This run uses the ASAP7 PDK with modified .lib files. The gates' delay, capacitance and power values were changed, so the results differ from those of the original ASAP7. The other PDK files (.lef, .gds, wire RC) are unchanged.

[src/rtl/rr_arb8.sv]
// rr_arb8: eight-way round-robin arbiter with a registered one-hot grant.
// A grant is held until ACK, until the requester withdraws, or until
// TIMEOUT cycles have elapsed. Priority then rotates past the last winner.

// Per-requester arbitration cell. A requester wins when it is requesting and
// no other active requester sits closer to the pointer in rotation order.
module rr_arb8_lane #(
  parameter int IDX = 0
) (
  input  logic [7:0] req,
  input  logic [2:0] ptr,
  output logic       win
);
  localparam logic [2:0] ME = 3'(IDX);

  logic [2:0] my_dist;

  // Rotation distance from the pointer, modulo 8 via 3-bit wrap.
  assign my_dist = ME - ptr;

  // Lose to any active requester that is strictly nearer the pointer.
  always_comb begin
    win = req[IDX];
    for (int j = 0; j < 8; j++) begin
      if (req[j] && ((3'(j) - ptr) < my_dist)) win = 1'b0;
    end
  end
endmodule

module rr_arb8 #(
  parameter int TIMEOUT = 15
) (
  input  logic       CLK,
  input  logic       RST_N,
  input  logic [7:0] REQ,
  input  logic       ACK,
  output logic [7:0] GNT,
  output logic       GNT_VALID,
  output logic       TMO
);
  localparam int              CW       = $clog2(TIMEOUT + 1);
  localparam logic [CW-1:0]   CNT_LAST = CW'(TIMEOUT - 1);

  typedef enum logic {IDLE = 1'b0, GRANT = 1'b1} state_t;

  state_t        state_q, state_d;
  logic [7:0]    gnt_q, gnt_d;
  logic [2:0]    ptr_q, ptr_d;
  logic [CW-1:0] cnt_q, cnt_d;
  logic          tmo_q, tmo_d;
  logic          vld_q;
  logic [7:0]    win;
  logic [2:0]    gidx;
  logic          held;
  logic          expired;

  // One arbitration cell per requester; exactly one wins when REQ != 0.
  for (genvar i = 0; i < 8; i++) begin : g_lane
    rr_arb8_lane #(.IDX(i)) u_lane (
      .req (REQ),
      .ptr (ptr_q),
      .win (win[i])
    );
  end

  // Index of the currently granted requester (grant is one-hot).
  always_comb begin
    gidx = 3'd0;
    for (int i = 0; i < 8; i++) begin
      if (gnt_q[i]) gidx = 3'(i);
    end
  end

  assign held    = |(REQ & gnt_q);
  assign expired = (cnt_q == CNT_LAST);

  // Next-state logic: arbitrate in IDLE, evaluate release conditions in GRANT.
  always_comb begin
    state_d = state_q;
    gnt_d   = gnt_q;
    ptr_d   = ptr_q;
    cnt_d   = cnt_q;
    tmo_d   = 1'b0;
    unique case (state_q)
      IDLE: begin
        if (|REQ) begin
          gnt_d   = win;
          cnt_d   = '0;
          state_d = GRANT;
        end
      end
      GRANT: begin
        // ACK beats withdrawal, which beats timeout; only a pure timeout
        // produces the TMO pulse.
        if (ACK || !held || expired) begin
          gnt_d   = 8'h00;
          ptr_d   = gidx + 3'd1;
          state_d = IDLE;
          tmo_d   = !ACK && held && expired;
        end else begin
          cnt_d = cnt_q + CW'(1);
        end
      end
      default: begin
        state_d = IDLE;
        gnt_d   = 8'h00;
      end
    endcase
  end

  // State and output registers; reset drops the grant immediately.
  always_ff @(posedge CLK or negedge RST_N) begin
    if (!RST_N) begin
      state_q <= IDLE;
      gnt_q   <= 8'h00;
      vld_q   <= 1'b0;
      ptr_q   <= 3'd0;
      cnt_q   <= '0;
      tmo_q   <= 1'b0;
    end else begin
      state_q <= state_d;
      gnt_q   <= gnt_d;
      vld_q   <= |gnt_d;
      ptr_q   <= ptr_d;
      cnt_q   <= cnt_d;
      tmo_q   <= tmo_d;
    end
  end

  assign GNT       = gnt_q;
  assign GNT_VALID = vld_q;
  assign TMO       = tmo_q;
endmodule

[config.mk]
export PLATFORM = asap7
export DESIGN_NAME = rr_arb8
export DESIGN_NICKNAME = d
export VERILOG_FILES = /design/src/rtl/rr_arb8.sv
export SDC_FILE = /design/constraint.sdc
export NUM_CORES = 1
export LEC_CHECK = 0
export BUFFER_PORTS_ARGS = -buffer_cell BUFx4_ASAP7_75t_R
export CAP_MARGIN = 20
export CORE_ASPECT_RATIO = 1.2
export CORE_MARGIN = 1.2
export CORE_UTILIZATION = 26
export CORNER = WC
export DETAILED_ROUTE_END_ITERATION = 10
export SYNTH_ARGS = -nofsm -noshare
export SYNTH_HDL_FRONTEND = slang
export SYNTH_SLANG_ARGS = --single-unit
export WC_NLDM_LIB_FILES = /design/modified/asap7sc7p5t_AO_RVT_SS_nldm_211120.lib /design/modified/asap7sc7p5t_INVBUF_RVT_SS_nldm_220122.lib /design/modified/asap7sc7p5t_OA_RVT_SS_nldm_211120.lib /design/modified/asap7sc7p5t_SIMPLE_RVT_SS_nldm_211120.lib /design/modified/asap7sc7p5t_SEQ_RVT_SS_nldm_220123.lib
[constraint.sdc]
# times in ps, capacitances in fF
create_clock -name CLK -period 824 [get_ports CLK]
set_input_delay 164.8 -clock CLK [delete_from_list [all_inputs] [get_ports CLK]]
set_output_delay 164.8 -clock CLK [all_outputs]
set_load 0.5 [all_outputs]
[asap7_excerpts/config.mk]
# Excerpt of asap7/config.mk
# The design's config.mk overrides what is set with ?=.
export DONT_USE_CELLS          = *x1p*_ASAP7* *xp*_ASAP7*
export DONT_USE_CELLS          += SDF* ICG*
export IO_PLACER_H             ?= M4
export IO_PLACER_V             ?= M5
export MIN_ROUTING_LAYER       ?= M2
export MIN_CLK_ROUTING_LAYER   ?= M4
export MAX_ROUTING_LAYER       ?= M7
[asap7_excerpts/tech.lef]
# Excerpt of asap7/lef/asap7_tech_1x_201209.lef
LAYER M1
  TYPE ROUTING ;
  DIRECTION VERTICAL ;
  PITCH 0.036 ;
  WIDTH 0.018 ;
END M1
LAYER M2
  TYPE ROUTING ;
  DIRECTION HORIZONTAL ;
  WIDTH 0.018 ;
  PITCH 0.045 0.036 ;
END M2
LAYER M3
  TYPE ROUTING ;
  DIRECTION VERTICAL ;
  PITCH 0.036 ;
  WIDTH 0.018 ;
END M3
LAYER M4
  TYPE ROUTING ;
  DIRECTION HORIZONTAL ;
  PITCH 0.048 ;
  WIDTH 0.024 ;
END M4
LAYER M5
  TYPE ROUTING ;
  DIRECTION VERTICAL ;
  PITCH 0.048 ;
  WIDTH 0.024 ;
END M5
LAYER M6
  TYPE ROUTING ;
  DIRECTION HORIZONTAL ;
  PITCH 0.064 ;
  WIDTH 0.032 ;
END M6
LAYER M7
  TYPE ROUTING ;
  DIRECTION VERTICAL ;
  PITCH 0.064 ;
  WIDTH 0.032 ;
  TYPE ROUTING ;
  DIRECTION VERTICAL ;
END M7
# Excerpt of asap7/lef/asap7sc7p5t_28_R_1x_220121a.lef
SITE asap7sc7p5t
  CLASS CORE ;
  SIZE 0.054 BY 0.270 ;
END asap7sc7p5t
[asap7_excerpts/setRC.tcl]
# Excerpt of asap7/setRC.tcl
# kohm/um and fF/um, for estimates until the routed wires are extracted.
set_layer_rc -layer M2 -resistance 4.62311E-02 -capacitance 1.84542E-01
set_layer_rc -layer M3 -resistance 3.63251E-02 -capacitance 1.53955E-01
set_layer_rc -layer M4 -resistance 2.03083E-02 -capacitance 1.89434E-01
set_layer_rc -layer M5 -resistance 1.93005E-02 -capacitance 1.71593E-01
set_layer_rc -layer M6 -resistance 1.18619E-02 -capacitance 1.76146E-01
set_layer_rc -layer M7 -resistance 1.25311E-02 -capacitance 1.47030E-01
set_wire_rc -signal -resistance 3.23151E-02 -capacitance 1.73323E-01
set_wire_rc -clock -resistance 5.13971E-02 -capacitance 1.44549E-01
[asap7_excerpts/modified/cells.lib]
/* modified .lib (not the original values) */
/* An excerpt, not the whole library; the values are the modified ones that the flow read. It holds,
   for a selection of cell families, the type with the most total area after synthesis of run 1. It
   also covers part of the worst setup path after synthesis of run 1. Some of that path's arcs have
   their delay table, with only the index points near the path's slews and loads. Where several
   tables fit an arc's edges, the slowest sets its delay; tables that set no delay on this path are
   left out. Further tables are examples, with their first few index points only. Units and nominal
   conditions, the same in each file, are given once. Other cells, attributes and tables are
   omitted. */
/* /design/modified/asap7sc7p5t_AO_RVT_SS_nldm_211120.lib (modified) */
library (asap7sc7p5t_AO_RVT_SS_nldm_211120) {
  delay_model : table_lookup;
  capacitive_load_unit (1,ff);
  leakage_power_unit : "1pW";
  time_unit : "1ps";
  voltage_unit : "1V";
  nom_voltage : 0.63;
  lu_table_template (delay_template_7x7_x1) {
    variable_1 : input_net_transition;
    variable_2 : total_output_net_capacitance;
  }
  power_lut_template (power_template_7x7_x1) {
    variable_1 : input_transition_time;
    variable_2 : total_output_net_capacitance;
  }
  cell (AO21x1_ASAP7_75t_R) {
    area : 0.08748;
    leakage_power () {
      value : 3366.65;
    }
    pin (Y) {
      direction : output;
      function : "(A1 * A2) + (B)";
      internal_power () {
        related_pin : "B";
        when : "(!A1 * !A2)";
        rise_power (power_template_7x7_x1) {
          index_1 ("5, 10");
          index_2 ("0.72, 1.44");
          values ( \
            "0.0899985, 0.0929508", \
            "0.0873915, 0.0904581" \
          );
        }
      }
    }
    pin (A1) {
      direction : input;
      capacitance : 0.391025;
    }
    pin (A2) {
      direction : input;
      capacitance : 0.401472;
    }
    pin (B) {
      direction : input;
      capacitance : 0.402147;
    }
  }
  cell (AO22x1_ASAP7_75t_R) {
    area : 0.13122;
    pin (Y) {
      direction : output;
      function : "(A1 * A2) + (B1 * B2)";
      timing () {
        related_pin : "A2";
        timing_sense : positive_unate;
        timing_type : combinational;
        when : "(A1 * !B1 * B2)";
        cell_fall (delay_template_7x7_x1) {
          index_1 ("20, 40, 80");
          index_2 ("0.72, 1.44");
          values ( \
            "56.08, 62.999", \
            "62.6448, 69.5185", \
            "73.5237, 80.7712" \
          );
        }
      }
    }
    pin (A1) {
      direction : input;
      capacitance : 0.264035;
    }
    pin (A2) {
      direction : input;
      capacitance : 0.289316;
    }
    pin (B1) {
      direction : input;
      capacitance : 0.281056;
    }
    pin (B2) {
      direction : input;
      capacitance : 0.30049;
    }
  }
  cell (AO32x1_ASAP7_75t_R) {
    area : 0.11664;
    pin (Y) {
      direction : output;
      function : "(A1 * A2 * A3) + (B1 * B2)";
      timing () {
        related_pin : "B1";
        timing_sense : positive_unate;
        timing_type : combinational;
        when : "(A1 * A2 * !A3 * B2)";
        cell_fall (delay_template_7x7_x1) {
          index_1 ("40, 80");
          index_2 ("0.72, 1.44");
          values ( \
            "71.8629, 79.0667", \
            "87.1787, 94.5947" \
          );
        }
      }
    }
    pin (A1) {
      direction : input;
      capacitance : 0.354903;
    }
    pin (A2) {
      direction : input;
      capacitance : 0.290969;
    }
    pin (A3) {
      direction : input;
      capacitance : 0.327677;
    }
    pin (B1) {
      direction : input;
      capacitance : 0.315698;
    }
    pin (B2) {
      direction : input;
      capacitance : 0.283551;
    }
  }
}
/* /design/modified/asap7sc7p5t_INVBUF_RVT_SS_nldm_220122.lib (modified) */
library (asap7sc7p5t_INVBUF_RVT_SS_nldm_211120) {
  lu_table_template (delay_template_7x7_x1) {
    variable_1 : input_net_transition;
    variable_2 : total_output_net_capacitance;
  }
  power_lut_template (power_template_7x7_x1) {
    variable_1 : input_transition_time;
    variable_2 : total_output_net_capacitance;
  }
  cell (BUFx2_ASAP7_75t_R) {
    area : 0.0729;
    leakage_power () {
      value : 2866.57;
    }
    pin (Y) {
      direction : output;
      function : "A";
      internal_power () {
        related_pin : "A";
        rise_power (power_template_7x7_x1) {
          index_1 ("5, 10, 20");
          index_2 ("1.44, 2.88");
          values ( \
            "0.20814, 0.21762", \
            "0.205262, 0.214425", \
            "0.198932, 0.206696" \
          );
        }
      }
    }
    pin (A) {
      direction : input;
      capacitance : 0.450785;
    }
  }
  cell (BUFx3_ASAP7_75t_R) {
    area : 0.08748;
    pin (Y) {
      direction : output;
      function : "A";
      timing () {
        related_pin : "A";
        timing_sense : positive_unate;
        timing_type : combinational;
        cell_fall (delay_template_7x7_x1) {
          index_1 ("20, 40, 80");
          index_2 ("1.44, 2.88, 5.76");
          values ( \
            "42.121, 46.8668, 54.7826", \
            "51.8549, 56.5646, 64.5102", \
            "66.6875, 71.8488, 80.1423" \
          );
        }
      }
    }
    pin (A) {
      direction : input;
      capacitance : 0.523059;
    }
  }
  cell (INVx1_ASAP7_75t_R) {
    area : 0.04374;
    leakage_power () {
      value : 799.089;
    }
    pin (Y) {
      direction : output;
      function : "!A";
      timing () {
        related_pin : "A";
        timing_sense : negative_unate;
        timing_type : combinational;
        cell_rise (delay_template_7x7_x1) {
          index_1 ("5, 10");
          index_2 ("0.72, 1.44");
          values ( \
            "16.6925, 24.5671", \
            "19.6652, 27.5942" \
          );
        }
      }
    }
    pin (A) {
      direction : input;
      capacitance : 0.509314;
    }
  }
}
/* /design/modified/asap7sc7p5t_OA_RVT_SS_nldm_211120.lib (modified) */
library (asap7sc7p5t_OA_RVT_SS_nldm_211120) {
  lu_table_template (delay_template_7x7_x1) {
    variable_1 : input_net_transition;
    variable_2 : total_output_net_capacitance;
  }
  cell (OA21x2_ASAP7_75t_R) {
    area : 0.10206;
    leakage_power () {
      value : 4567.09;
    }
    pin (Y) {
      direction : output;
      function : "(A1 * B) + (A2 * B)";
      timing () {
        related_pin : "A1";
        timing_sense : positive_unate;
        timing_type : combinational;
        cell_rise (delay_template_7x7_x1) {
          index_1 ("5, 10, 20");
          index_2 ("1.44, 2.88");
          values ( \
            "36.8407, 43.9194", \
            "38.7086, 45.7971", \
            "42.9205, 49.9751" \
          );
        }
      }
    }
    pin (A1) {
      direction : input;
      capacitance : 0.384754;
    }
    pin (A2) {
      direction : input;
      capacitance : 0.407193;
    }
    pin (B) {
      direction : input;
      capacitance : 0.398706;
    }
  }
}
/* /design/modified/asap7sc7p5t_SIMPLE_RVT_SS_nldm_211120.lib (modified) */
library (asap7sc7p5t_SIMPLE_RVT_SS_nldm_211120) {
  lu_table_template (delay_template_7x7_x1) {
    variable_1 : input_net_transition;
    variable_2 : total_output_net_capacitance;
  }
  cell (AND2x2_ASAP7_75t_R) {
    area : 0.08748;
    leakage_power () {
      value : 3613.54;
    }
    pin (Y) {
      direction : output;
      function : "(A * B)";
      timing () {
        related_pin : "A";
        timing_sense : positive_unate;
        timing_type : combinational;
        cell_rise (delay_template_7x7_x1) {
          index_1 ("5, 10, 20");
          index_2 ("1.44, 2.88");
          values ( \
            "32.298, 38.7741", \
            "33.9256, 40.3985", \
            "36.9156, 43.3683" \
          );
        }
      }
    }
    pin (A) {
      direction : input;
      capacitance : 0.331147;
    }
    pin (B) {
      direction : input;
      capacitance : 0.362887;
    }
  }
  cell (NAND2x1_ASAP7_75t_R) {
    area : 0.08748;
    leakage_power () {
      value : 1509.45;
    }
    pin (Y) {
      direction : output;
      function : "(!A) + (!B)";
      timing () {
        related_pin : "A";
        timing_sense : negative_unate;
        timing_type : combinational;
        cell_rise (delay_template_7x7_x1) {
          index_1 ("5, 10, 20");
          index_2 ("0.72, 1.44, 2.88");
          values ( \
            "25.5126, 33.6023, 49.4408", \
            "28.3149, 36.4741, 52.3783", \
            "34.3445, 42.4542, 58.3589" \
          );
        }
      }
    }
    pin (A) {
      direction : input;
      capacitance : 0.897152;
    }
    pin (B) {
      direction : input;
      capacitance : 0.896711;
    }
  }
  cell (NOR2x1_ASAP7_75t_R) {
    area : 0.08748;
    leakage_power () {
      value : 3070.24;
    }
    pin (Y) {
      direction : output;
      function : "(!A * !B)";
      timing () {
        related_pin : "A";
        timing_sense : negative_unate;
        timing_type : combinational;
        cell_rise (delay_template_7x7_x1) {
          index_1 ("5, 10, 20");
          index_2 ("0.72, 1.44, 2.88");
          values ( \
            "16.5942, 22.1278, 33.0743", \
            "18.5364, 24.1111, 35.1025", \
            "21.8986, 27.5149, 38.5733" \
          );
        }
      }
    }
    pin (A) {
      direction : input;
      capacitance : 0.667546;
    }
    pin (B) {
      direction : input;
      capacitance : 0.678514;
    }
  }
  cell (OR4x1_ASAP7_75t_R) {
    area : 0.10206;
    leakage_power () {
      value : 1910.96;
    }
    pin (Y) {
      direction : output;
      function : "(A) + (B) + (C) + (D)";
    }
    pin (A) {
      direction : input;
      capacitance : 0.371172;
    }
    pin (B) {
      direction : input;
      capacitance : 0.34162;
    }
    pin (C) {
      direction : input;
      capacitance : 0.338922;
    }
    pin (D) {
      direction : input;
      capacitance : 0.351714;
    }
  }
  cell (OR5x1_ASAP7_75t_R) {
    area : 0.11664;
    pin (Y) {
      direction : output;
      function : "(A) + (B) + (C) + (D) + (E)";
      timing () {
        related_pin : "E";
        timing_sense : positive_unate;
        timing_type : combinational;
        cell_fall (delay_template_7x7_x1) {
          index_1 ("20, 40");
          index_2 ("0.72, 1.44, 2.88");
          values ( \
            "100.25, 109.881, 125.08", \
            "104.444, 114.069, 129.309" \
          );
        }
      }
    }
    pin (A) {
      direction : input;
      capacitance : 0.323649;
    }
    pin (B) {
      direction : input;
      capacitance : 0.291275;
    }
    pin (C) {
      direction : input;
      capacitance : 0.29024;
    }
    pin (D) {
      direction : input;
      capacitance : 0.291098;
    }
    pin (E) {
      direction : input;
      capacitance : 0.316019;
    }
  }
  cell (TIEHIx1_ASAP7_75t_R) {
    area : 0.04374;
    leakage_power () {
      value : 2.27961;
    }
    pin (H) {
      direction : output;
      function : "1";
    }
  }
  cell (XNOR2x2_ASAP7_75t_R) {
    area : 0.16038;
    leakage_power () {
      value : 4723.14;
    }
    pin (Y) {
      direction : output;
      function : "(A * B) + (!A * !B)";
      timing () {
        related_pin : "A";
        timing_sense : positive_unate;
        timing_type : combinational;
        when : "B";
        cell_rise (delay_template_7x7_x1) {
          index_1 ("5, 10, 20");
          index_2 ("1.44, 2.88");
          values ( \
            "33.8372, 40.0819", \
            "35.2415, 41.4883", \
            "38.0092, 44.2446" \
          );
        }
      }
    }
    pin (A) {
      direction : input;
      capacitance : 0.721753;
    }
    pin (B) {
      direction : input;
      capacitance : 0.687033;
    }
  }
}
/* /design/modified/asap7sc7p5t_SEQ_RVT_SS_nldm_220123.lib (modified) */
library (asap7sc7p5t_SEQ_RVT_SS_nldm_220123) {
  lu_table_template (delay_template_7x7) {
    variable_1 : input_net_transition;
    variable_2 : total_output_net_capacitance;
  }
  power_lut_template (passive_power_template_7x1) {
    variable_1 : input_transition_time;
  }
  cell (DFFASRHQNx1_ASAP7_75t_R) {
    area : 0.37908;
    leakage_power () {
      value : 4645.09;
    }
    pin (QN) {
      direction : output;
      function : "IQN";
      timing () {
        related_pin : "CLK";
        timing_sense : non_unate;
        timing_type : rising_edge;
        cell_rise (delay_template_7x7) {
          index_1 ("5, 10, 20");
          index_2 ("0.72, 1.44");
          values ( \
            "129.707, 143.692", \
            "132.875, 146.886", \
            "139.271, 153.294" \
          );
        }
      }
    }
    pin (CLK) {
      direction : input;
      capacitance : 0.438322;
      internal_power () {
        when : "(!D * !RESETN * !SETN * !QN)";
        rise_power (passive_power_template_7x1) {
          index_1 ("5, 10");
          values ( \
            "0.350242, 0.347648" \
          );
        }
      }
    }
    pin (D) {
      direction : input;
      capacitance : 0.533089;
    }
    pin (RESETN) {
      direction : input;
      capacitance : 0.711065;
    }
    pin (SETN) {
      direction : input;
      capacitance : 1.03667;
    }
    ff (IQN,IQNN) {
      clear : "!SETN";
      clocked_on : "CLK";
      next_state : "!D";
      preset : "!RESETN";
    }
  }
}
The following results are with the modified .lib, not the original.
# Use of the excerpt's cells after synthesis of run 1
# synth_cell_usage
cell	n	total_area_um2
DFFASRHQNx1	18	6.823
AO21x1	18	1.575
BUFx2	18	1.312
NAND2x1	14	1.225
AO32x1	10	1.166
OA21x2	11	1.123
AO22x1	8	1.050
OR4x1	9	0.919
AND2x2	8	0.700
INVx1	15	0.656
BUFx3	5	0.437
NOR2x1	5	0.437
XNOR2x2	2	0.321
OR5x1	1	0.117
TIEHIx1	1	0.044
types not in the excerpt (16)	48	5.074
total	191	22.978

# Slew, load and delay along the worst setup path after synthesis of run 1
# No wires, ideal clock.
# synth_path_start
path_kind	input to register
port_arrival_ps	164.8
# synth_arcs
cell	pins	edges	input_transition_ps	load_fF	cell_delay_ps	t_out_ps
BUFx2	A to Y	fall to fall	0.0	4.55	49.4	214.2
AO22x1	A2 to Y	fall to fall	41.7	0.37	59.7	273.9
OR4x1	A to Y	fall to fall	20.2	0.76	71.8	345.7
AO32x1	A1 to Y	fall to fall	31.1	2.67	80.9	426.7
AO32x1	B1 to Y	fall to fall	53.1	1.00	79.6	506.3
BUFx6f	A to Y	fall to fall	29.6	0.90	41.7	548.0
OR4x1	A to Y	fall to fall	13.1	0.32	64.8	612.8
OR5x1	E to Y	fall to fall	24.7	0.52	98.6	711.4
BUFx3	A to Y	fall to fall	32.5	0.53	45.2	756.6
# synth_path_end
arrival_time_ps	756.6
required_ps	803.1
path_slack_ps	46.5

The following results are with the modified .lib, not the original.
==> results.md, run 1 <==
* Outcome: finished clean
* First-pass GRT wire length at a little over 800 um
* Synthesized flop and latch total at 18
* Most frequent cells in the layout: 20 x BUFx4, 18 x DFFASRHQNx1, 18 x TIEHIx1, 18 x AO21x1, 15 x INVx1
* Setup ws final at 75.0 ps
* Wirelength per Cell at 1.86 um
* Drc violations at 0
* Total track usage at 0.0458
* PwrDens at 5230 mW/mm^2
* # H-tree levels at 1
* Ports at 21
* Port-buffer cells at 20
* Leakage at roughly 440 nW
* Setup crit start kind: flip-flop
* Fmax at 1340 MHz
* Sequential share of the synthesized area at 0.297
* Worst IR drop on VDD at 0.000766 V
* Clock tree from TritonCTS: done
* Crit path largest cell delay at 248 ps
* RR Startpoint: ptr_q[1]$_DFFE_PN0P_
* Post-synthesis cell area at 23.0 sq um
* Fin. max-slew vios at 0
* Tmin final at 749 ps
* Routed WL at 528 um
* Post-synth top area cell: DFFASRHQNx1
* Die area at 139 sq um
* # resized after CTS at 0
* Netlist cell types at 31
* Yosys Warn Count at 1
* Vias in the first global route at 1688
* Worst slew margin at 0.389
* Die Height at 12.7 um
* Worst path slowest cell: DFFASRHQNx1
* Hold crit path type: primary input to asynchronous set/reset pin
* Worst slew pin tran at between 150 and 200 ps
* Setup TNS at 0 ps
* CP Launch Point: ptr_q[1]$_DFFE_PN0P_
* Die Wd at 11.0 um
* CP endpoint kind: flip-flop
* CP required at just over 900 ps
* Row Count at 37
* CP delay by family, top: simple AND/OR/NAND/NOR gates
* P&R area growth vs syn at 15.4%
* Commonest non-fill, non-tap cell in the layout: BUFx4
* Routed Antenna Nets at 0
* First-pass DRT Iterations at 2
* Largest cells by area after synthesis: DFFASRHQNx1 30%, AO21x1 6.9%, BUFx2 5.7%
* Worst-Skew Late Latency at about 100 ps
* Syn Area/Cell at 0.120 sq um
* Final GP Congestion at 0.508
* Clock tree buffer depth at 2
* Post-DP HPWL at 416 um
* Mapped Cells at 191
* Largest net degree at the start of global routing at 19
* Via count at 1802
* Post-place setup slack at about 74 ps
* Initial detailed-routing violation count at 38
* Core area at 85.2 sq um
* Grt total ovfl at 0
* Clock slew at reported path FFs at just over 70 ps
* Final Util at 0.311
* Post-CTS Hold Fix Bufs at 0
* Final Cycle Share at 0.909
* Cts bufs inserted at 3
* Yosys top cell area share at 0.297
* CP Class: flip-flop to flip-flop
* Share of cells above drive strength 1 at 0.300
* CP bufs+invs at 1
* Ant diodes at 0
* Crit-path max FO at 8
* Hold Fails Final Rpt at 0
* Initial core utilization at 0.270
* RSZ-0062 raised after global routing: false
* Clock root buffer: BUFx2
* Postcts setup bufs at 0
* Clock skew at 8.51 ps
* Final net count at 222
* Via-per-instance ratio at 6.35
* Clk sinks at 18
* Crit-path cells: BUFx3 > OR3x1 > AOI21x1 > AO22x1 > AND4x1 > AO21x1 > OR4x1 > OR5x1
* Max_cap viols at 0
* Layout fillers at 415
* Arrival @ worst endpoint at 854 ps
* Setup violations, final at 0
[metal layers]
layer / up-vias / track usage / wire (um)
M1: 694 / - / -
M2: 998 / 0.0946 / 191
M3: 95 / 0.0992 / 280
M4: 15 / 0.00909 / 37
M5: 0 / 0.0181 / 18
M6: 0 / 0 / 0
M7: - / 0 / 0
[stage by stage]
step	std cells	hold WS (ps)	power, mW	area (sq um)
detailed placement	280	152	0.125	26.2
global placement	280	147	0.126	26.2
CTS	284	33.3	0.139	26.5
global route	284	27.1	0.143	26.5
floorplan	208	116	0.121	23.7
finish	284	34.5	0.139	26.5
[worst paths after layout]
path                                         to  slack, ps  depth (start not counted)
min                        cnt_q[1]$_DFFE_PN0P_         35                          1
min in group CLK                  TMO$_DFF_PN0_        101                          3
max reg2reg                 GNT_VALID$_DFF_PN0_         75                          8
min reg2reg                cnt_q[3]$_DFFE_PN0P_        151                          1
max                         GNT_VALID$_DFF_PN0_         75                          8
max in group asynchronous  ptr_q[1]$_DFFE_PN0P_        738                          1
[layout make-up]
type                    count  area, sq um  area share
clock buffers               4        0.335      0.0127
inverters                  24         1.25      0.0473
multi-input cells         123         12.8       0.485
flip-flops and latches     18         6.82       0.257
well taps                  74         2.16      0.0814
tie cells                  18        0.787      0.0297
repair buffers             23         2.30      0.0869
[where the power goes]
part | internal, mW | switching, mW | total [mW]
Clock | 0.00705 | 0.00643 | 0.0135
Sequential | 0.0368 | 0.00588 | 0.0427
Combinational | 0.0525 | 0.0297 | 0.0826
Total | 0.0963 | 0.0420 | 0.139
[flip-flops by register name, summed over array words and instances, names as in the netlist]
signal,flops
ptr_q,3
GNT,8
TMO,1
cnt_q,4
state_q,1
GNT_VALID,1
[logic make-up (layout without fill, tap and decap cells)]
logic type / after synthesis / in the layout / share of synthesized area
AO/OA/AOI/OAI: 69 / 69 / 0.336
AND/OR/NAND/NOR: 52 / 52 / 0.209
buffers and inverters: 49 / 51 / 0.142
flip-flops: 18 / 18 / 0.297
XOR/XNOR: 2 / 2 / 0.0140
other: 1 / 18 / 0.00190
[worst reg2reg max path, stage delays in order (launching register included)]
cell and delay [ps]:
DFFASRHQNx1 248, BUFx3 99, OR3x1 54, AOI21x1 26
AO22x1 60, AND4x1 35, AO21x1 55, OR4x1 80
OR5x1 101
[synth_stat cells]
library cell and instances:
DFFASRHQNx1 18, OR3x1 5, AO22x1 8, OAI21x1 8
AOI22x1 4, OAI22x1 2, NOR2x1 5, BUFx2 18
OR5x1 1, INVx1 15, OA21x2 11, AO221x1 2
INVx3 3, AOI21x1 2, AO32x1 10, TIEHIx1 1
AND5x1 2, BUFx4f 1, BUFx3 5, BUFx6f 1
NAND2x1 14, OA211x2 4, AO21x1 18, OR4x1 9
AND4x1 3, AND3x1 3, INVx4 1, XNOR2x2 2
INVx2 5, AND2x2 8, OR2x2 2
Power figures use the tool's default switching activity.
==> inputs of run 2 (changes only) <==
CTS_BUF_LIST = BUFx4_ASAP7_75t_R   (was unset)
The following results are with the modified .lib, not the original.
==> run 2 against run 1 <==
Setup slack better by 1.4 ps. Clock power up 9%. Clock-buffer cell count down 1. Routed wire length down 0.19%. Register-to-register slack about the same. Via count up 0.22%. Sequential share of layout area about the same. Global-route usage about the same. Combinational power about the same. Final cell count unchanged. Critical path depth unchanged. Critical path type unchanged. Highest routed layer unchanged.
==> results.md, run 2 (synthesis gave the netlist of run 1 again) <==
* Ant diodes at 0 (unchanged)
* Arrival @ worst endpoint at 853 ps (about the same)
* Clock tree from TritonCTS: done
* Crit-path max FO at 8 (unchanged)
* Setup crit start kind: flip-flop
* Routed WL at 527 um (-0.19%)
* Worst slew pin tran at 195 ps (-0.752 ps)
* Tmin final at 748 ps (-1.45 ps)
* Max_cap viols at 0 (unchanged)
* First-pass DRT Iterations at 2 (unchanged)
* Clk sinks at 18 (unchanged)
* Die area at 139 sq um (unchanged)
* Initial core utilization at 0.270 (unchanged)
* Ports at 21 (unchanged)
* Die Height at 12.7 um (unchanged)
* Layout fillers at 416 (+0.24%)
* # H-tree levels at 1 (unchanged)
* Worst slew margin at 0.392 (+0.00235)
* Worst IR drop on VDD at 0.000901 V (+18%)
* Most frequent cells in the layout: 23 x BUFx4, 18 x DFFASRHQNx1, 18 x TIEHIx1, 18 x AO21x1, 15 x INVx1
* Postcts setup bufs at 0 (unchanged)
* Cts bufs inserted at 3 (unchanged)
* CP required at 930 ps (about the same)
* Die Wd at 11.0 um (unchanged)
* P&R area growth vs syn at 15.5%
* Initial detailed-routing violation count at 50 (+32%)
* Placed Instance Area at 26.2 sq um (unchanged)
* Fin. max-slew vios at 0 (unchanged)
* First-pass GRT wire length at 825 um (-0.24%)
* Largest net degree at the start of global routing at 19 (unchanged)
* Share of cells above drive strength 1 at 0.300 (unchanged)
* Fin area at 26.5 sq um (+0.11%)
* CP endpoint kind: flip-flop
* Reg2Reg Setup Slack at 76 ps (about the same)
* Routed Antenna Nets at 0 (unchanged)
* Worst-Skew Late Latency at 106 ps (+8 ps)
* Wirelength per Cell at 1.86 um (-0.19%)
* Via-per-instance ratio at 6.36 (+0.22%)
* Wl on M2 at 189 um (-1.0%)
* CP delay by family, top: simple AND/OR/NAND/NOR gates
* Vias in the first global route at 1687 (-0.059%)
* Fmax at 1340 MHz (+0.19%)
* Post-CTS Hold Fix Bufs at 0 (unchanged)
* Outcome: finished clean
* Worst path slowest cell: DFFASRHQNx1
* Clock skew at 5.17 ps (-3.34 ps)
* # resized after CTS at 0 (unchanged)
* Core area at 85.2 sq um (unchanged)
* Setup TNS at 0 ps (unchanged)
* CP Class: flip-flop to flip-flop
* RSZ-0062 raised after global routing: false
* Total track usage at 0.0454 (-0.000397)
* PwrDens at 5270 mW/mm^2 (+0.64%)
* Via count at 1806 (+0.22%)
* Final Cycle Share at 0.907 (-0.00176)
* Row Count at 37 (unchanged)
* Final Util at 0.311 (+0.000342)
* Leakage at 441 nW (+0.26%)
* Final net count at 222 (unchanged)
* Clock slew at reported path FFs at 46 ps (-25 ps)
* Largest register FFs at 8 (unchanged)
* Post-DP HPWL at 416 um (unchanged)
* Final GP Congestion at 0.508 (unchanged)
* Setup violations, final at 0 (unchanged)
* Clock tree buffer depth at 2 (unchanged)
* Hold crit path type: primary input to asynchronous set/reset pin
* Routed wl M4 at 40 um (+8.1%)
* M3 wire length at 280 um (unchanged)
* Port-buffer cells at 20 (unchanged)
* Drc violations at 0 (unchanged)
* Grt total ovfl at 0 (unchanged)
* Clock root buffer: BUFx4
* Commonest non-fill, non-tap cell in the layout: BUFx4
* Crit-path cells: BUFx3 > OR3x1 > AOI21x1 > AO22x1 > AND4x1 > AO21x1 > OR4x1 > OR5x1
* CP bufs+invs at 1 (unchanged)
* Hold Fails Final Rpt at 0 (unchanged)
* Crit path largest cell delay at 237 ps (-11 ps)
==> run 2: cell types whose count changed in the layout (fill, tap and decap cells not counted), sizes merged <==
cell and change:
BUF -1, INV +1
==> run 2: power breakdown <==
part / internal [mW] / switching, mW
logic: 0.0525 / 0.0295
registers: 0.0367 / 0.00588
clock network: 0.00814 / 0.00654
==> run 2: final cells by class <==
type | count | area [sq um] | area share
Clock inverter | 1 | 0.0583 | 0.00220
Multi-Input combinational cell | 123 | 12.8 | 0.484
Tie cell | 18 | 0.787 | 0.0297
Tap cell | 74 | 2.16 | 0.0813
Inverter | 24 | 1.25 | 0.0473
Sequential cell | 18 | 6.82 | 0.257
Clock buffer | 3 | 0.306 | 0.0115
Timing Repair Buffer | 23 | 2.30 | 0.0868
==> run 2: layer usage <==
layer / GRT usage / part of all wire / vias to the layer above
M7: 0 / 0 / -
M6: 0 / 0 / 0
M5: 0.0155 / 0.030 / 0
M4: 0.00909 / 0.076 / 15
M3: 0.0992 / 0.53 / 111
M2: 0.0949 / 0.36 / 986
M1: - / - / 694
==> run 2: stage by stage <==
| step | instances | setup slack (ps) | total power, mW | hold slack, ps |
|---|---|---|---|---|
| after floorplan | 208 | 46.5 | 0.121 | 116 |
| after global placement | 280 | 80.3 | 0.126 | 147 |
| after detailed placement | 280 | 73.9 | 0.125 | 152 |
| after CTS | 284 | 84.5 | 0.140 | 38.1 |
| after global routing | 284 | 57.6 | 0.145 | 34.5 |
| final | 284 | 76.5 | 0.140 | 37.5 |
==> run 2: path summary, 6_finish.rpt <==
path	from	cells after the start	end
max in group asynchronous	RST_N	1	ptr_q[1]$_DFFE_PN0P_
min reg2reg	cnt_q[3]$_DFFE_PN0P_	1	cnt_q[3]$_DFFE_PN0P_
max reg2reg	ptr_q[1]$_DFFE_PN0P_	8	GNT_VALID$_DFF_PN0_
min	RST_N	1	cnt_q[1]$_DFFE_PN0P_
min in group CLK	ACK	3	TMO$_DFF_PN0_
max	ptr_q[1]$_DFFE_PN0P_	8	GNT_VALID$_DFF_PN0_
==> inputs of run 3 (changes only) <==
PLACE_DENSITY = 0.42   (was unset)
The following results are with the modified .lib, not the original.
==> run 3 against run 2 <==
Sequential share of layout area is the same. Register-to-register slack better by 5 ps. Global-route usage increased by 0.34 points. Critical endpoint unchanged.
==> results.md, run 3 (synthesis gave the netlist of run 1 again) <==
* Worst IR drop on VDD at 0.000749 V (-17%)
* Commonest non-fill, non-tap cell in the layout: BUFx4
* Wl on M2 at 223 um (+18%)
* R2R depth at 7 (-1)
* Fmax at 1350 MHz (+0.74%)
* Final Cycle Share at 0.901 (-0.00666)
* Die area at 139 sq um (unchanged)
* First-pass GRT wire length at 880 um (+6.7%)
* Port-buffer cells at 20 (unchanged)
* Ant diodes at 0 (unchanged)
* Grt total ovfl at 0 (unchanged)
* Post-CTS Hold Fix Bufs at 0 (unchanged)
* Layout fillers at 440 (+5.8%)
* Reg2Reg Setup Slack at 82 ps (+5 ps)
* Post-DP HPWL at 440 um (+5.8%)
* CP bufs+invs at 1 (unchanged)
* Via-per-instance ratio at 6.42 (+0.94%)
* Share of cells above drive strength 1 at 0.300 (unchanged)
* M3 wire length at 284 um (+1.4%)
* Fin. max-slew vios at 0 (unchanged)
* Routed Antenna Nets at 0 (unchanged)
* Largest net degree at the start of global routing at 19 (unchanged)
* Crit-path cells: INVx4 > AO22x1 > OR4x1 > AO32x1 > AO32x1 > OR4x1 > OR5x1
* Cts bufs inserted at 3 (unchanged)
* Worst-Skew Late Latency at 106 ps (about the same)
* Wirelength per Cell at 1.99 um (+7.2%)
* RSZ-0062 raised after global routing: false
* Core area at 85.2 sq um (unchanged)
* Clock root buffer: BUFx4
* Setup violations, final at 0 (unchanged)
* Ports at 21 (unchanged)
* Worst slew pin tran at 138 ps (-56.5 ps)
* Largest register FFs at 8 (unchanged)
* Routed wl M4 at 45 um (+13%)
* Final net count at 222 (unchanged)
* # H-tree levels at 1 (unchanged)
* Most frequent cells in the layout: 23 x BUFx4, 18 x DFFASRHQNx1, 18 x TIEHIx1, 18 x AO21x1, 15 x INVx1
* Worst path slowest cell: DFFASRHQNx1
* Clock tree buffer depth at 2 (unchanged)
* Clock slew at reported path FFs at 46 ps (about the same)
* Drc violations at 0 (unchanged)
* Final GP Congestion at 0.570 (+12%)
* Leakage at 441 nW (unchanged)
* Initial core utilization at 0.270 (unchanged)
* WHS at 38.3 ps (+0.766 ps)
* PwrDens at 5300 mW/mm^2 (+0.54%)
* # resized after CTS at 0 (unchanged)
* Setup TNS at 0 ps (unchanged)
* Clock tree from TritonCTS: done
* Outcome: finished clean
* Die Height at 12.7 um (unchanged)
* Routed WL at 565 um (+7.2%)
* FF+latch area at 6.82 sq um (unchanged)
* Vias in the first global route at 1651 (-2.1%)
* Arrival @ worst endpoint at 848 ps (-5 ps)
* Clk sinks at 18 (unchanged)
* Worst slew margin at 0.568 (+0.177)
* Total track usage at 0.0488 (+0.00342)
* Hold crit path type: primary input to asynchronous set/reset pin
* Row Count at 37 (unchanged)
* Die Wd at 11.0 um (unchanged)
* Final non-filler cell total at 284 (unchanged)
* CP Class: flip-flop to flip-flop
* Clock skew at 5.90 ps (+0.736 ps)
* Via count at 1823 (+0.94%)
* Initial detailed-routing violation count at 34 (-32%)
* Crit-path max FO at 8 (unchanged)
* Hold Fails Final Rpt at 0 (unchanged)
* Crit path largest cell delay at 191 ps (-46 ps)
* Placed cells at 280 (unchanged)
* CP delay by family, top: simple AND/OR/NAND/NOR gates
* Postcts setup bufs at 0 (unchanged)
* Post-place setup slack at 73.3 ps (-0.612 ps)
* Max_cap viols at 0 (unchanged)
* First-pass DRT Iterations at 3 (+1)
* RR Startpoint: GNT[3]$_DFF_PN0_
* CP required at 930 ps (about the same)
* CP endpoint kind: flip-flop
* P&R area growth vs syn at 15.5% (unchanged)
* Setup crit start kind: flip-flop
* Worst flop-to-flop path endpoint: GNT_VALID$_DFF_PN0_
* Tmin final at 742 ps (-5.49 ps)
* Highest routed layer: M5
* Setup ws final at 82.0 ps (+5.49 ps)
* Footprint of the multi-input gates at 12.8 sq um (unchanged)
[run 3: cell counts in the layout (fill, tap and decap cells not counted)]
No cell type changed its count.
[run 3: how the worst max path moves through the flow]
stage / startpoint / endpoint / slack, ps / cells after the start
global route: GNT[3]$_DFF_PN0_ / GNT_VALID$_DFF_PN0_ / 60 / 7
CTS: GNT[3]$_DFF_PN0_ / GNT_VALID$_DFF_PN0_ / 87 / 7
detailed placement: REQ[0] / GNT_VALID$_DFF_PN0_ / 73 / 7
finish: GNT[3]$_DFF_PN0_ / GNT_VALID$_DFF_PN0_ / 82 / 7
global placement: REQ[0] / GNT_VALID$_DFF_PN0_ / 75 / 7
floorplan: REQ[6] / GNT_VALID$_DFF_PN0_ / 46 / 9
[run 3: worst register-to-register path, stage by stage (launching register included)]
cell	delay [ps]
DFFASRHQNx1	191
INVx4	44
AO22x1	67
OR4x1	84
AO32x1	92
AO32x1	92
OR4x1	72
OR5x1	101
[run 3: metal layers]
metal,vias to the layer above,GRT usage
M7,-,0
M6,0,0
M5,0,0.0117
M4,15,0.0131
M3,111,0.0994
M2,1003,0.112
M1,694,-
[run 3: cell type report]
cell class / instances / share of cell area
Inverter: 24 / 0.0473
Clock inverter: 1 / 0.00220
Timing Repair Buffer: 23 / 0.0868
Tap cell: 74 / 0.0813
Tie cell: 18 / 0.0297
Clock buffer: 3 / 0.0115
Sequential cell: 18 / 0.257
Multi-Input combinational cell: 123 / 0.484
[run 3: where the power goes]
| part | total (mW) | switching [mW] | internal, mW |
|---|---|---|---|
| registers | 0.0414 | 0.00462 | 0.0367 |
| clock network | 0.0148 | 0.00669 | 0.00815 |
| logic | 0.0843 | 0.0316 | 0.0523 |
| total | 0.141 | 0.0429 | 0.0972 |
[run 3: through the flow]
step	util	power (mW)	instance area (sq um)
5_1_grt	0.311	0.146	26.5
3_3_place_gp	0.307	0.128	26.2
3_5_place_dp	0.307	0.126	26.2
4_1_cts	0.311	0.141	26.5
2_1_floorplan	-	0.121	23.7
6_report	0.311	0.141	26.5
